==> src/rtl/ann_pkg.sv <==
// Shared types and helpers for the time-multiplexed classifier layer.
//   - state_e : sequencer FSM states
//   - DefDw / DefAccW : default feature/weight and accumulator widths
//   - DigitW : width of the predicted-digit index (up to 16 output neurons)
//   - sat_add : signed add clipped to a w-bit signed range
package ann_pkg;

    localparam int unsigned DefDw   = 8;
    localparam int unsigned DefAccW = 24;
    localparam int unsigned DigitW  = 4;

    // Working width of sat_add; callers sign-extend into it and keep the low w bits.
    localparam int unsigned SatW = 64;

    typedef enum logic [2:0] {
        StIdle,
        StMac,
        StDrain,
        StCmp,
        StDone
    } state_e;

    // Adds two signed values and clips the result to [-(2^(w-1)), 2^(w-1)-1].
    // One extra bit of headroom makes the pre-clip sum exact.
    function automatic logic signed [SatW-1:0] sat_add(input logic signed [SatW-1:0] a,
                                                        input logic signed [SatW-1:0] b,
                                                        input int unsigned            w);
        logic signed [SatW:0] one;
        logic signed [SatW:0] sum;
        logic signed [SatW:0] hi;
        logic signed [SatW:0] lo;
        one = 1;
        sum = $signed({a[SatW-1], a}) + $signed({b[SatW-1], b});
        hi  = (one <<< (w - 1)) - one;
        lo  = -(one <<< (w - 1));
        if (sum > hi) begin
            sum = hi;
        end else if (sum < lo) begin
            sum = lo;
        end
        return sum[SatW-1:0];
    endfunction

endpackage

==> src/rtl/ann_mac.sv <==
// Shared multiply-accumulate unit.
//   clk, rst_n : clock, asynchronous active-low reset
//   en_i       : add a_i*b_i into the accumulator this cycle
//   clr_i      : synchronously zero the accumulator (wins over en_i)
//   a_i, b_i   : signed operands
//   acc_o      : signed saturating accumulator
module ann_mac
    import ann_pkg::*;
#(
    parameter int unsigned DW    = DefDw,
    parameter int unsigned ACC_W = DefAccW
) (
    input  logic                    clk,
    input  logic                    rst_n,
    input  logic                    en_i,
    input  logic                    clr_i,
    input  logic signed [DW-1:0]    a_i,
    input  logic signed [DW-1:0]    b_i,
    output logic signed [ACC_W-1:0] acc_o
);

    logic signed [2*DW-1:0]  prod;
    logic signed [SatW-1:0]  prod_ext;
    logic signed [SatW-1:0]  acc_ext;
    logic signed [SatW-1:0]  sum_w;
    logic signed [ACC_W-1:0] acc_q;
    logic                    unused_sum_hi;

    always_comb begin
        prod     = a_i * b_i;
        prod_ext = $signed({{(SatW - 2 * DW){prod[2*DW-1]}}, prod});
        acc_ext  = $signed({{(SatW - ACC_W){acc_q[ACC_W-1]}}, acc_q});
        sum_w    = sat_add(acc_ext, prod_ext, ACC_W);
    end

    // After clipping, the bits above ACC_W only repeat the sign bit.
    assign unused_sum_hi = ^sum_w[SatW-1:ACC_W];

    always_ff @(posedge clk or negedge rst_n) begin
        if (!rst_n) begin
            acc_q <= '0;
        end else if (clr_i) begin
            acc_q <= '0;
        end else if (en_i) begin
            acc_q <= sum_w[ACC_W-1:0];
        end
    end

    assign acc_o = acc_q;

endmodule

==> src/rtl/ann_layer_sequencer.sv <==
// Walks all output neurons through one shared MAC and reports the argmax.
//   clk, rst_n      : clock, asynchronous active-low reset
//   start           : begin a classification (only honoured while idle)
//   feat_addr       : feature memory address (element index i)
//   feat_data       : feature, one cycle after feat_addr
//   wt_addr         : weight memory address (neuron*N_IN + i)
//   wt_data         : weight, one cycle after wt_addr
//   busy            : high whenever not idle
//   done            : one-cycle result-valid pulse
//   predicted_digit : argmax of the last completed run
//   max_score       : score of predicted_digit
module ann_layer_sequencer
    import ann_pkg::*;
#(
    parameter int unsigned N_IN  = 784,
    parameter int unsigned N_OUT = 10,
    parameter int unsigned DW    = DefDw,
    parameter int unsigned ACC_W = DefAccW,
    localparam int unsigned FAW  = $clog2(N_IN),
    localparam int unsigned WAW  = $clog2(N_OUT * N_IN)
) (
    input  logic                    clk,
    input  logic                    rst_n,
    input  logic                    start,
    output logic [FAW-1:0]          feat_addr,
    input  logic signed [DW-1:0]    feat_data,
    output logic [WAW-1:0]          wt_addr,
    input  logic signed [DW-1:0]    wt_data,
    output logic                    busy,
    output logic                    done,
    output logic [DigitW-1:0]       predicted_digit,
    output logic signed [ACC_W-1:0] max_score
);

    localparam logic [FAW-1:0]    LastI = FAW'(N_IN - 1);
    localparam logic [DigitW-1:0] LastN = DigitW'(N_OUT - 1);

    state_e                  state_q, state_d;
    logic [FAW-1:0]          feat_addr_q, feat_addr_d;
    logic [WAW-1:0]          wt_addr_q, wt_addr_d;
    logic [DigitW-1:0]       neuron_q, neuron_d;
    logic signed [ACC_W-1:0] best_q, best_d;
    logic [DigitW-1:0]       best_idx_q, best_idx_d;
    logic [DigitW-1:0]       pred_q, pred_d;
    logic signed [ACC_W-1:0] score_q, score_d;

    logic                    acc_en;
    logic                    acc_clr;
    logic signed [ACC_W-1:0] acc;

    ann_mac #(
        .DW    (DW),
        .ACC_W (ACC_W)
    ) u_mac (
        .clk   (clk),
        .rst_n (rst_n),
        .en_i  (acc_en),
        .clr_i (acc_clr),
        .a_i   (feat_data),
        .b_i   (wt_data),
        .acc_o (acc)
    );

    // feat_addr_q doubles as the element counter i; the address registers are
    // loaded on the edge that enters each MAC cycle so they hold elsewhere.
    always_comb begin
        state_d     = state_q;
        feat_addr_d = feat_addr_q;
        wt_addr_d   = wt_addr_q;
        neuron_d    = neuron_q;
        best_d      = best_q;
        best_idx_d  = best_idx_q;
        pred_d      = pred_q;
        score_d     = score_q;
        acc_en      = 1'b0;
        acc_clr     = 1'b0;

        unique case (state_q)
            StIdle: begin
                if (start) begin
                    state_d     = StMac;
                    feat_addr_d = '0;
                    wt_addr_d   = '0;
                    neuron_d    = '0;
                    acc_clr     = 1'b1;
                end
            end
            StMac: begin
                // Data seen at i is element i-1; at i=0 it is stale.
                acc_en = (feat_addr_q != '0);
                if (feat_addr_q == LastI) begin
                    state_d = StDrain;
                end else begin
                    feat_addr_d = feat_addr_q + FAW'(1);
                    wt_addr_d   = wt_addr_q + WAW'(1);
                end
            end
            StDrain: begin
                acc_en  = 1'b1;
                state_d = StCmp;
            end
            StCmp: begin
                acc_clr = 1'b1;
                // Strict compare keeps the lowest index on ties.
                if ((neuron_q == '0) || (acc > best_q)) begin
                    best_d     = acc;
                    best_idx_d = neuron_q;
                end
                if (neuron_q == LastN) begin
                    state_d = StDone;
                    pred_d  = best_idx_d;
                    score_d = best_d;
                end else begin
                    state_d     = StMac;
                    neuron_d    = neuron_q + DigitW'(1);
                    feat_addr_d = '0;
                    wt_addr_d   = wt_addr_q + WAW'(1);
                end
            end
            StDone: begin
                state_d = StIdle;
            end
            default: begin
                state_d = StIdle;
            end
        endcase
    end

    always_ff @(posedge clk or negedge rst_n) begin
        if (!rst_n) begin
            state_q     <= StIdle;
            feat_addr_q <= '0;
            wt_addr_q   <= '0;
            neuron_q    <= '0;
            best_q      <= '0;
            best_idx_q  <= '0;
            pred_q      <= '0;
            score_q     <= '0;
        end else begin
            state_q     <= state_d;
            feat_addr_q <= feat_addr_d;
            wt_addr_q   <= wt_addr_d;
            neuron_q    <= neuron_d;
            best_q      <= best_d;
            best_idx_q  <= best_idx_d;
            pred_q      <= pred_d;
            score_q     <= score_d;
        end
    end

    assign feat_addr       = feat_addr_q;
    assign wt_addr         = wt_addr_q;
    assign busy            = (state_q != StIdle);
    assign done            = (state_q == StDone);
    assign predicted_digit = pred_q;
    assign max_score       = score_q;

endmodule

==> config.mk <==
export PLATFORM = ihp-sg13g2
export DESIGN_NAME = ann_layer_sequencer
export DESIGN_NICKNAME = d
export VERILOG_FILES = /design/src/rtl/ann_pkg.sv /design/src/rtl/ann_mac.sv /design/src/rtl/ann_layer_sequencer.sv
export SDC_FILE = /design/constraint.sdc
export NUM_CORES = 1
export LEC_CHECK = 0
export BUFFER_PORTS_ARGS = -buffer_cell sg13g2_buf_2
export CAP_MARGIN = 20
export CORE_MARGIN = 20
export CORE_UTILIZATION = 64
export DETAILED_ROUTE_END_ITERATION = 12
export PLACE_DENSITY = 0.85
export SYNTH_ARGS = -nofsm -noshare
export SYNTH_HDL_FRONTEND = slang
export SYNTH_SLANG_ARGS = --single-unit
==> constraint.sdc <==
create_clock -name clk -period 3.8 [get_ports clk]
set_input_delay 0.19 -clock clk [delete_from_list [all_inputs] [get_ports clk]]
set_output_delay 0.19 -clock clk [all_outputs]
set_load 0.005 [all_outputs]
==> results.txt, run 1 <==
The biggest area contributor in the post-synthesis netlist is sg13g2_dfrbpq_1. Dividing the detail-routed wire length by the instance count gives 24.5 um. Dividing the detail-routed via count by the number of cells gives 6.71. Headroom to the max-slew limit came out at 80.8%. The die covers 0.0502 mm^2. The logs give 1 for the max-fanout violation count and 0.29 ns for the setup slack on the worst flop-to-flop path. The flow ran to the end, but the final reports show violations.

The floorplan step set the die width to 224 um. Count of nets left with antenna violations after detail routing: 0. The launching instance or port of the critical path was wt_data[0]. The cell at the root of the clock tree is sg13g2_buf_8. Worst-path cell with the longest stage delay: sg13g2_nor2_1. After synthesis, the largest area contributor takes up 24.9% of total cell area.

STA classifies the critical path startpoint as an input port. Count of port buffers added during placement: 71. The capturing element of the worst setup path is u_mac.acc_o[1]$_DFFE_PN0P_.

The number of primary I/O pins is 72, and the area overhead of the layout relative to synthesis is 1.21%. In this run the worst path has a maximum fanout of 8. Synthesis warning total: 1. The clock slew at the register clock pins of the worst setup and hold paths was 0.03 ns; the synthesis-stage register bit count was 110.

At the end of the flow, the number of nets in the layout was 1717. TritonCTS built the clock tree. The path class of the tightest hold or removal check is input port to async pin. At the worst endpoint, the arrival time is 3.68 ns.

The routability congestion estimate is 0.523, and the number of placed cells counting well taps is 1677. Measured in cells, the most critical reg-to-reg path has a length of 21. After synthesis, the cell types taking the most area are sg13g2_dfrbpq_1 (25%), sg13g2_xnor2_1 (11%), sg13g2_o21ai_1 (6.5%). The critical path runs through a total of 21 cells. The fraction of layout cells with a size suffix above 1 works out to 7.18%. The tools report the core box area as 0.0326 mm^2. In the routed design, unresolved DRC markers number 0. The cell count after synthesis came out at 1658. After routing the design area is 0.0219 mm^2.

The number of hold violations in the final report was 0; the number of sinks handled by clock tree synthesis was 110. The number of antenna diodes in the final layout is 0. The checks that failed: max-fanout violations. Of the synthesized area, sequential elements account for 24.9%.

By startpoint and endpoint, the worst setup path is classified as input port to flop. Setup repair after global routing left no endpoint under its margin. For the number of global-route vias before repair, the log shows 10.8k.

Measured along the y axis, the die boundary spans 224 um. In this run the core area contains 47 standard-cell rows. On the final layout, the worst clock skew is 0.00806 ns.

The flow inserted 0 tap cells. The tools report the wire length of the first global-routing pass as 66800 um. The endpoint identified for the worst register-to-register timing path is u_mac.acc_o[1]$_DFFE_PN0P_. CTS built an H-tree with a depth of 4. Detailed-router iteration count before antenna repair: 5. After layout, the minimum clock period comes to 3.51 ns. Summing over every cut layer, the via total after detailed routing is 11.4k. Counting the buffers created by CTS gives 17. The initial cell density of the core came out at 66.5%. Entering global routing, the biggest net connects 17 pins. The maximum single-stage delay on the critical path was 0.29 ns; the worst slack at placement was 0.0442 ns. The analysis attributes to cell leakage a power of 0.791 uW.

Together, buffers and inverters on the worst path number 3. The number of failing setup endpoints in the final timing report is 0, and the synthesized area divided by synthesized cell count is 13.1 um^2. The total overflow reported by the global router was 0; the reported max-cap violation count was 0.

The finished layout holds 1698 standard cells, fillers aside. The logs give 13.2 mV for the worst supply voltage drop on vdd and 868 for the violation count after the first detailed-routing iteration. Once detailed placement completed, the half-perimeter wirelength came to 33600 um.

The critical path's most frequent cell was sg13g2_nand4_1. When the netlist entered floorplanning its net count stood at 1677. The number of antenna violations at the first check in global routing was 0; the cell area after placement was 0.0211 mm^2. Clock latency reported for the late side of the worst-skew pair: 0.30 ns. For the pin with the worst max-slew slack, the measured transition is 0.480 ns.

The portion of the clock cycle consumed by the worst path in the final layout works out to 92.5%. The run gives 0 ns as the total negative slack for setup checks. The critical path goes through buf_2 > buf_1 > nor2_1 > a21oi_1 > xnor2_1 > o21ai_1 > nand3_1 > a21o_1 > a221oi_1 > or3_1 > nand4_1 > nand4_1 > nand3b_1 > a221oi_1 > a221oi_1 > nand3_1 > a21o_1 > nand4_1 > a21o_1 > buf_1 > nand4_1. The worst setup path is captured at a flop. Hold timing on the final database bottoms out at a slack of 0.114 ns. The cell area power density is 344 mW/mm^2, and the summed instance area of the synthesized netlist is 0.0217 mm^2. For the worst setup path, the data required time is 3.97 ns. The tools report the number of buffers on the longest clock path as 2.

The run gives 0 as the number of slew-limit violations in the final report. The tools report the wire length after detailed routing as 41500 um. In this run the critical register-to-register path is launched from u_mac.acc_o[4]$_DFFE_PN0P_.

The unique cell type count in the Yosys netlist is 38, and the final-layout fill cell count is 1640. The slack of the critical path came out at 0.286 ns. The maximum clock frequency came out at 285 MHz.

Global routing used 10.7% of the available tracks across all layers. The cell family contributing the most delay on the critical path was compound AO/OA/AOI/OAI gates.
[worst min-delay path by stage]
stage,start,end,slack (ns),cells past startpoint
final,rst_n,wt_addr[1]$_DFFE_PN0P_,0.11,1
after global routing,start,state_q[0]$_DFFE_PN0P_,0.1,3
after CTS,rst_n,wt_addr[12]$_DFFE_PN0P_,0.1,1
after detailed placement,max_score[7]$_DFFE_PN0P_,max_score[7]$_DFFE_PN0P_,0.30,2
after global placement,max_score[11]$_DFFE_PN0P_,max_score[11]$_DFFE_PN0P_,0.29,2
after floorplan,rst_n,best_idx_q[0]$_DFFE_PN0P_,0.29,0
[synthesized netlist by cell type (all sizes together)]
library cell    n
a21oi         100
xnor2         158
nand2         177
a22oi          40
nand2b         42
dfrbpq        110
buf           198
and4            4
nor2          110
and2           38
nand3b         14
nand4          35
or2            26
xor2           52
nand3          98
a21o           37
nor2b          18
mux2           74
inv            64
nor3           39
o21ai         156
a221oi         21
or3            13
and3           16
or4             2
nor4           16
[where the power goes]
group	switching (uW)	internal, uW	total (uW)
Combinational	2640	1960	4600
Sequential	142	1860	2000
Clock	316	631	948
[cells by family (layout without fill, tap and decap cells)]
group	count (synthesis)	count (layout)	synth area share, %
and+or+nand+nor	648	648	26.4
AOI/OAI and AO/OA	354	354	16.4
buffers and inverters	262	302	12.1
xor gates and xnor gates	210	210	14.1
DFF	110	110	24.9
muxes	74	74	6.20
[worst register-to-register path, stage delays in order (launching register included)]
cell and delay [ns]:
sg13g2_dfrbpq_1 0.31, sg13g2_a21oi_1 0.08, sg13g2_o21ai_1 0.24, sg13g2_xnor2_1 0.16
sg13g2_xnor2_1 0.13, sg13g2_xnor2_1 0.15, sg13g2_xnor2_1 0.20, sg13g2_or3_1 0.17
sg13g2_a21oi_1 0.11, sg13g2_a221oi_1 0.17, sg13g2_nor3_1 0.14, sg13g2_nor4_2 0.23
sg13g2_nor4_2 0.11, sg13g2_o21ai_1 0.21, sg13g2_nand3_1 0.14, sg13g2_a21o_1 0.17
sg13g2_and4_1 0.11, sg13g2_o21ai_1 0.13, sg13g2_buf_2 0.13, sg13g2_buf_1 0.10
sg13g2_nand4_1 0.13, sg13g2_nand4_1 0.08
[sequential cells by signal (all words and copies together), names as in the netlist]
signal           count
state_q              3
best_idx_q           4
max_score           24
best_q              24
feat_addr           10
wt_addr             13
neuron_q             4
u_mac.acc_o         24
predicted_digit      4
[repair_timing]
action | 4_1_cts | 5_1_grt
setup buffers | 0 | 2
hold buffers | 0 | 0
setup endpoints to repair | 0 | 12
gates resized for setup | 0 | 0
[stage by stage]
| stage | total power, uW | utilization, % |
|---|---|---|
| floorplan | 5960 | - |
| global placement | 6330 | 64.9 |
| detailed placement | 6470 | 64.9 |
| CTS | 7430 | 67.2 |
| global route | 8060 | 67.3 |
| finish | 7550 | 67.3 |
[final cells by class]
type / count / area [um^2] / area share, %
repair buffers: 219 / 1760 / 8.04
clock buffers: 17 / 749 / 3.42
inverters: 64 / 350 / 1.60
clock inverters: 2 / 10.9 / 0.0497
multi-input cells: 1286 / 13700 / 62.3
flip-flops and latches: 110 / 5390 / 24.6
[routing by layer]
metal | global-route usage [%] | vias up | routed length (um)
Metal3 | 16.5 | 428 | 17900
Metal5 | 0 | - | 6
Metal2 | 27.4 | 5208 | 21500
Metal1 | - | 5759 | -
Metal4 | 0.182 | 4 | 2080
[placed cells by master, fill, tap and decap left out]
cell type        synthesis  layout
sg13g2_nand4_1          35      35
sg13g2_nand2b_1         42      42
sg13g2_or2_1            26      26
sg13g2_a21o_1           36      36
sg13g2_inv_1            63      65
sg13g2_and4_1            4       4
sg13g2_buf_1           111     139
sg13g2_and2_1           38      38
sg13g2_a21oi_2           4       4
sg13g2_nor2b_1          18      18
sg13g2_nand3_1          98      98
sg13g2_or3_2             1       1
sg13g2_buf_2            33      78
sg13g2_nor2_1          108     108
sg13g2_nand2_1         171     171
sg13g2_xor2_1           52      52
sg13g2_inv_2             1       1
sg13g2_xnor2_1         158     158
sg13g2_a221oi_1         21      21
sg13g2_mux2_1           74      74
sg13g2_and3_1           10      10
sg13g2_and3_2            6       6
sg13g2_dfrbpq_1        110     110
sg13g2_nor3_1           39      39
sg13g2_buf_16            3      16
sg13g2_or3_1            12      12
sg13g2_nand3b_1         14      14
sg13g2_a21oi_1          96      96
sg13g2_a21o_2            1       1
sg13g2_nor4_2            4       4
sg13g2_or4_1             2       2
sg13g2_buf_8            31       3
sg13g2_a22oi_1          40      40
sg13g2_o21ai_1         156     156
sg13g2_nand2_2           6       6
sg13g2_nor4_1           12      12
sg13g2_nor2_2            2       2
Power figures use the tool's default switching activity.
==> run 2: changes to the inputs <==
--- a/config.mk
+++ b/config.mk
@@ -7,10 +7,10 @@
 export LEC_CHECK = 0
 export BUFFER_PORTS_ARGS = -buffer_cell sg13g2_buf_2
 export CAP_MARGIN = 20
-export CORE_MARGIN = 20
 export CORE_UTILIZATION = 64
 export DETAILED_ROUTE_END_ITERATION = 12
 export PLACE_DENSITY = 0.85
+export SETUP_SLACK_MARGIN = 0.5
 export SYNTH_ARGS = -nofsm -noshare
 export SYNTH_HDL_FRONTEND = slang
 export SYNTH_SLANG_ARGS = --single-unit
==> run 2 against run 1 <==
The flow still finishes with violations (max-fanout violations). Design area increased by 4.8%. Clock skew increased by 0.0045 ns. Power increased by 5.6%. Clock-buffer cell count unchanged. Highest routed layer is now Metal4.
==> results.txt, run 2 (same netlist as run 1, synthesis figures left out) <==
The flow ran to the end, but the final reports show violations. Violations in the final reports: max-fanout violations (unchanged). The count of H-tree levels built during CTS was 4 (unchanged); the number of failing setup endpoints in the final timing report was 0 (unchanged).

The chip width was 219 um (was 224 um); the number of sinks handled by clock tree synthesis was 110 (unchanged). The cell count of the worst hold path is 3. The run gives 1794 (was 1698) as the number of non-filler instances in the completed layout. The detailed-router iteration count before antenna repair is 5 (unchanged), and the total number of vias is 11.8k (was 11.4k). Net total in the final layout: 1813 (was 1717). The wire length after detailed routing came out at 42800 um (was 41500 um).

The worst supply voltage drop on vdd is 10.5 mV (was 13.2 mV). For the length of routed wiring on Metal2, the log shows 22200 um (was 21500 um). The number of buffers on the longest clock path is 2 (unchanged). The source of the worst register-to-register timing path was u_mac.acc_o[10]$_DFFE_PN0P_ (was u_mac.acc_o[4]$_DFFE_PN0P_).

The total length of routed Metal4 wires came out at 2940 um (was 2080 um). The final routed wire length divided by cell count was 23.9 um (was 24.5 um); the length of routed Metal3 wiring was 17700 um (was 17900 um). For the number of primary I/O pins, the log shows 72 (unchanged). TritonCTS built the clock tree.

The area taken by flip-flops and latches is 0.00540 mm^2 (was 0.00539 mm^2), and the data arrival time of the critical path is 3.41 ns (was 3.68 ns). Die extent in y: 219 um (was 224 um). The wire length of the first global-routing pass is 65600 um (was 66800 um), and the cell area power density is 347 mW/mm^2 (was 344 mW/mm^2). The number of hold violations in the final report was 0 (unchanged). In this run the most critical hold path is launched from start. The run gives 33000 um (was 33600 um) as the HPWL reported at the end of detailed placement. The cell at the root of the clock tree was sg13g2_buf_8 (unchanged).

Count of nets left with antenna violations after detail routing: 0 (unchanged). The reported leakage power was 0.789 uW (was 0.791 uW). The tools report the net load switching power as 3250 uW (was 3100 uW). Final-layout fill cell count: 1624 (was 1640). The run gives 1681 (was 1677) as the number of placed cells counting well taps. The run gives 0 (unchanged) as the total overflow reported by the global router. The maximum clock frequency was 309 MHz (was 285 MHz). Area overhead of the layout relative to synthesis: 6.08% (was 1.21%). The number of antenna violations at the first check in global routing came out at 0 (unchanged). The total number of placement rows was 48 (was 47). The tools report the floorplan die area as 0.0480 mm^2 (was 0.0502 mm^2). Commonest non-fill, non-tap cell in the layout: sg13g2_buf_1 (was sg13g2_nand2_1). The total of hold buffers inserted after clock tree synthesis was 0 (unchanged). The total track usage is 11.1% (was 10.7%), and the max-fanout violation count is 1 (unchanged). The maximum number of pins on one net before global-route repair is 17 (unchanged). The tools report the type of destination of the critical path as a flop (unchanged).

Core box area: 0.0333 mm^2 (was 0.0326 mm^2). The run gives 79.3% (was 80.8%) as the normalized max-slew margin. Cell family contributing the most delay on the critical path: compound AO/OA/AOI/OAI gates (unchanged). The combined buffer and inverter count along the critical path is 6 (was 3), and the count of port buffers added during placement is 71 (unchanged).

The tools report the part of the total power dissipated in combinational logic as 63.0% (was 60.9%). The worst reg2reg path depth works out to 22 (was 21). The tools report the antenna diode count as 0 (unchanged). The logs give 0.0126 ns (was 0.00806 ns) for the clock skew and 0 ns (unchanged) for the total negative slack for setup checks.

Worst path required time: 3.97 ns (about the same). The part of the power in registers is 25.1% (was 26.5%). The fraction of power spent switching nets was 40.8% (was 41.0%); the violation count after the first detailed-routing iteration was 828 (was 868). Total power: 7970 uW (was 7550 uW). The worst-path cell with the longest stage delay is sg13g2_a221oi_1 (was sg13g2_nor2_1).

The run gives 0 (unchanged) as the inserted tap cell count. The clock slew at the register clock pins of the worst setup and hold paths was 0.03 ns (about the same). The worst min-delay path class was input port to flop (was input port to async pin). The maximum single-stage delay on the critical path was 0.26 ns (was 0.29 ns); the total CTS buffers was 17 (unchanged). The category of the critical setup timing path is input port to flop (unchanged). The initial cell density of the core is 65.1% (was 66.5%), and the number of slew-limit violations in the final report is 0 (unchanged). Clock latency reported for the late side of the worst-skew pair: 0.30 ns (about the same). Reg-to-reg critical path endpoint: u_mac.acc_o[21]$_DFFE_PN0P_ (was u_mac.acc_o[1]$_DFFE_PN0P_).

The critical-path maximum fanout was 7 (was 8). The transition time of the tightest slew-check pin was 0.519 ns (was 0.480 ns); the remaining routing DRC violations was 0 (unchanged). The type of origin of the critical path is an input port (unchanged). The area occupied by multi-input gates came out at 0.0138 mm^2 (was 0.0137 mm^2).

The portion of the clock cycle consumed by the worst path in the final layout was 85.1% (was 92.5%); the fraction of power consumed by the clock network was 11.9% (was 12.6%). The highest layer used for signal routing was Metal4 (was Metal5). The via density per instance is 6.58 (was 6.71), and the worst-case hold slack is 0.122 ns (was 0.114 ns). The final critical delay including setup and external delays is 3.23 ns (was 3.51 ns), and the design internal power is 4720 uW (was 4450 uW). The setup slack on the worst flop-to-flop path came out at 0.60 ns (was 0.29 ns). The logs give 10.7k (was 10.8k) for the number of global-route vias before repair and 0 (unchanged) for the reported max-cap violation count. Top library cells by usage in the layout, fill and taps aside: sg13g2_buf_1 (185), sg13g2_nand2_1 (166), sg13g2_xnor2_1 (158), sg13g2_o21ai_1 (156), sg13g2_buf_2 (110) (was sg13g2_nand2_1 (171), sg13g2_xnor2_1 (158), sg13g2_o21ai_1 (156), sg13g2_buf_1 (139), sg13g2_dfrbpq_1 (110)). The fraction of layout cells with a size suffix above 1 came out at 11.6% (was 7.18%). The path with the worst hold slack has its endpoint at state_q[0]$_DFFE_PN0P_. For the routability congestion estimate, the log shows 0.510 (was 0.523).

Setup repair after global routing left no endpoint under its margin.
run 2: changes by cell type in the layout (fill, tap and decap cells not counted), moves of 5 or more:
cell / delta
sg13g2_nand2_2: +5
sg13g2_nor2_1: -6
sg13g2_buf_4: +14
sg13g2_buf_1: +46
sg13g2_dfrbpq_1: -8
sg13g2_buf_2: +32
sg13g2_nor2_2: +6
sg13g2_nand2_1: -5
sg13g2_dfrbpq_2: +8
run 2: what timing repair did:
action,CTS,global route
endpoints found under the setup margin,23,23
setup buffers,3,91
resized for setup,2,87
gates cloned,0,0
pin swaps,2,86
run 2: area by class of cell:
| cell class | count | area share [%] |
|---|---|---|
| Inverter | 64 | 1.55 |
| Multi-Input combinational cell | 1286 | 59.9 |
| Sequential cell | 110 | 23.5 |
| Clock inverter | 2 | 0.0474 |
| Clock buffer | 17 | 3.26 |
| Timing Repair Buffer | 315 | 11.7 |
run 2: power by group through the flow:
stage	Combinational (uW)	Sequential, uW	Clock [uW]
after global routing	5490	2010	993
after detailed placement	4430	2010	0
after global placement	4290	2000	0
after floorplan	4080	1890	0
final	5020	2000	946
after CTS	4480	2000	955
run 2: per-layer routing:
layer | global-route usage [%] | up-vias
Metal1 | - | 5946
Metal2 | 28.8 | 5304
Metal3 | 16.6 | 557
Metal4 | 0.386 | 0
Metal5 | 0 | -
run 2: worst register-to-register path: stages (launching register included):
cell and delay (ns):
sg13g2_dfrbpq_2 0.22, sg13g2_inv_2 0.11, sg13g2_a21oi_1 0.10, sg13g2_xnor2_1 0.12
sg13g2_o21ai_1 0.20, sg13g2_nand4_1 0.20, sg13g2_a21oi_2 0.16, sg13g2_buf_1 0.12
sg13g2_nor2_1 0.06, sg13g2_a21o_1 0.15, sg13g2_nand3_1 0.07, sg13g2_nand4_1 0.12
sg13g2_nand3b_1 0.08, sg13g2_a221oi_1 0.11, sg13g2_a221oi_1 0.26, sg13g2_nand3_1 0.13
sg13g2_a21o_1 0.17, sg13g2_and4_1 0.11, sg13g2_o21ai_1 0.13, sg13g2_buf_2 0.14
sg13g2_buf_4 0.12, sg13g2_nand4_1 0.14, sg13g2_nand3_1 0.07
run 2: worst max-delay path by stage:
stage / startpoint / cells after the start / end
floorplan: wt_data[1] / 25 / u_mac.acc_o[21]$_DFFE_PN0P_
global placement: wt_data[1] / 23 / u_mac.acc_o[5]$_DFFE_PN0P_
detailed placement: wt_data[4] / 22 / u_mac.acc_o[5]$_DFFE_PN0P_
CTS: wt_data[3] / 22 / u_mac.acc_o[5]$_DFFE_PN0P_
global route: wt_data[0] / 24 / u_mac.acc_o[21]$_DFFE_PN0P_
finish: wt_data[0] / 25 / u_mac.acc_o[21]$_DFFE_PN0P_
run 2: stage by stage:
stage | setup slack [ns] | utilization [%] | cell area (um^2)
floorplan | 0.692 | - | 21700
global placement | 0.195 | 63.6 | 21200
detailed placement | 0.0374 | 63.6 | 21200
CTS | 0.501 | 66.0 | 22000
global route | 0.373 | 69.1 | 23000
finish | 0.566 | 69.1 | 23000
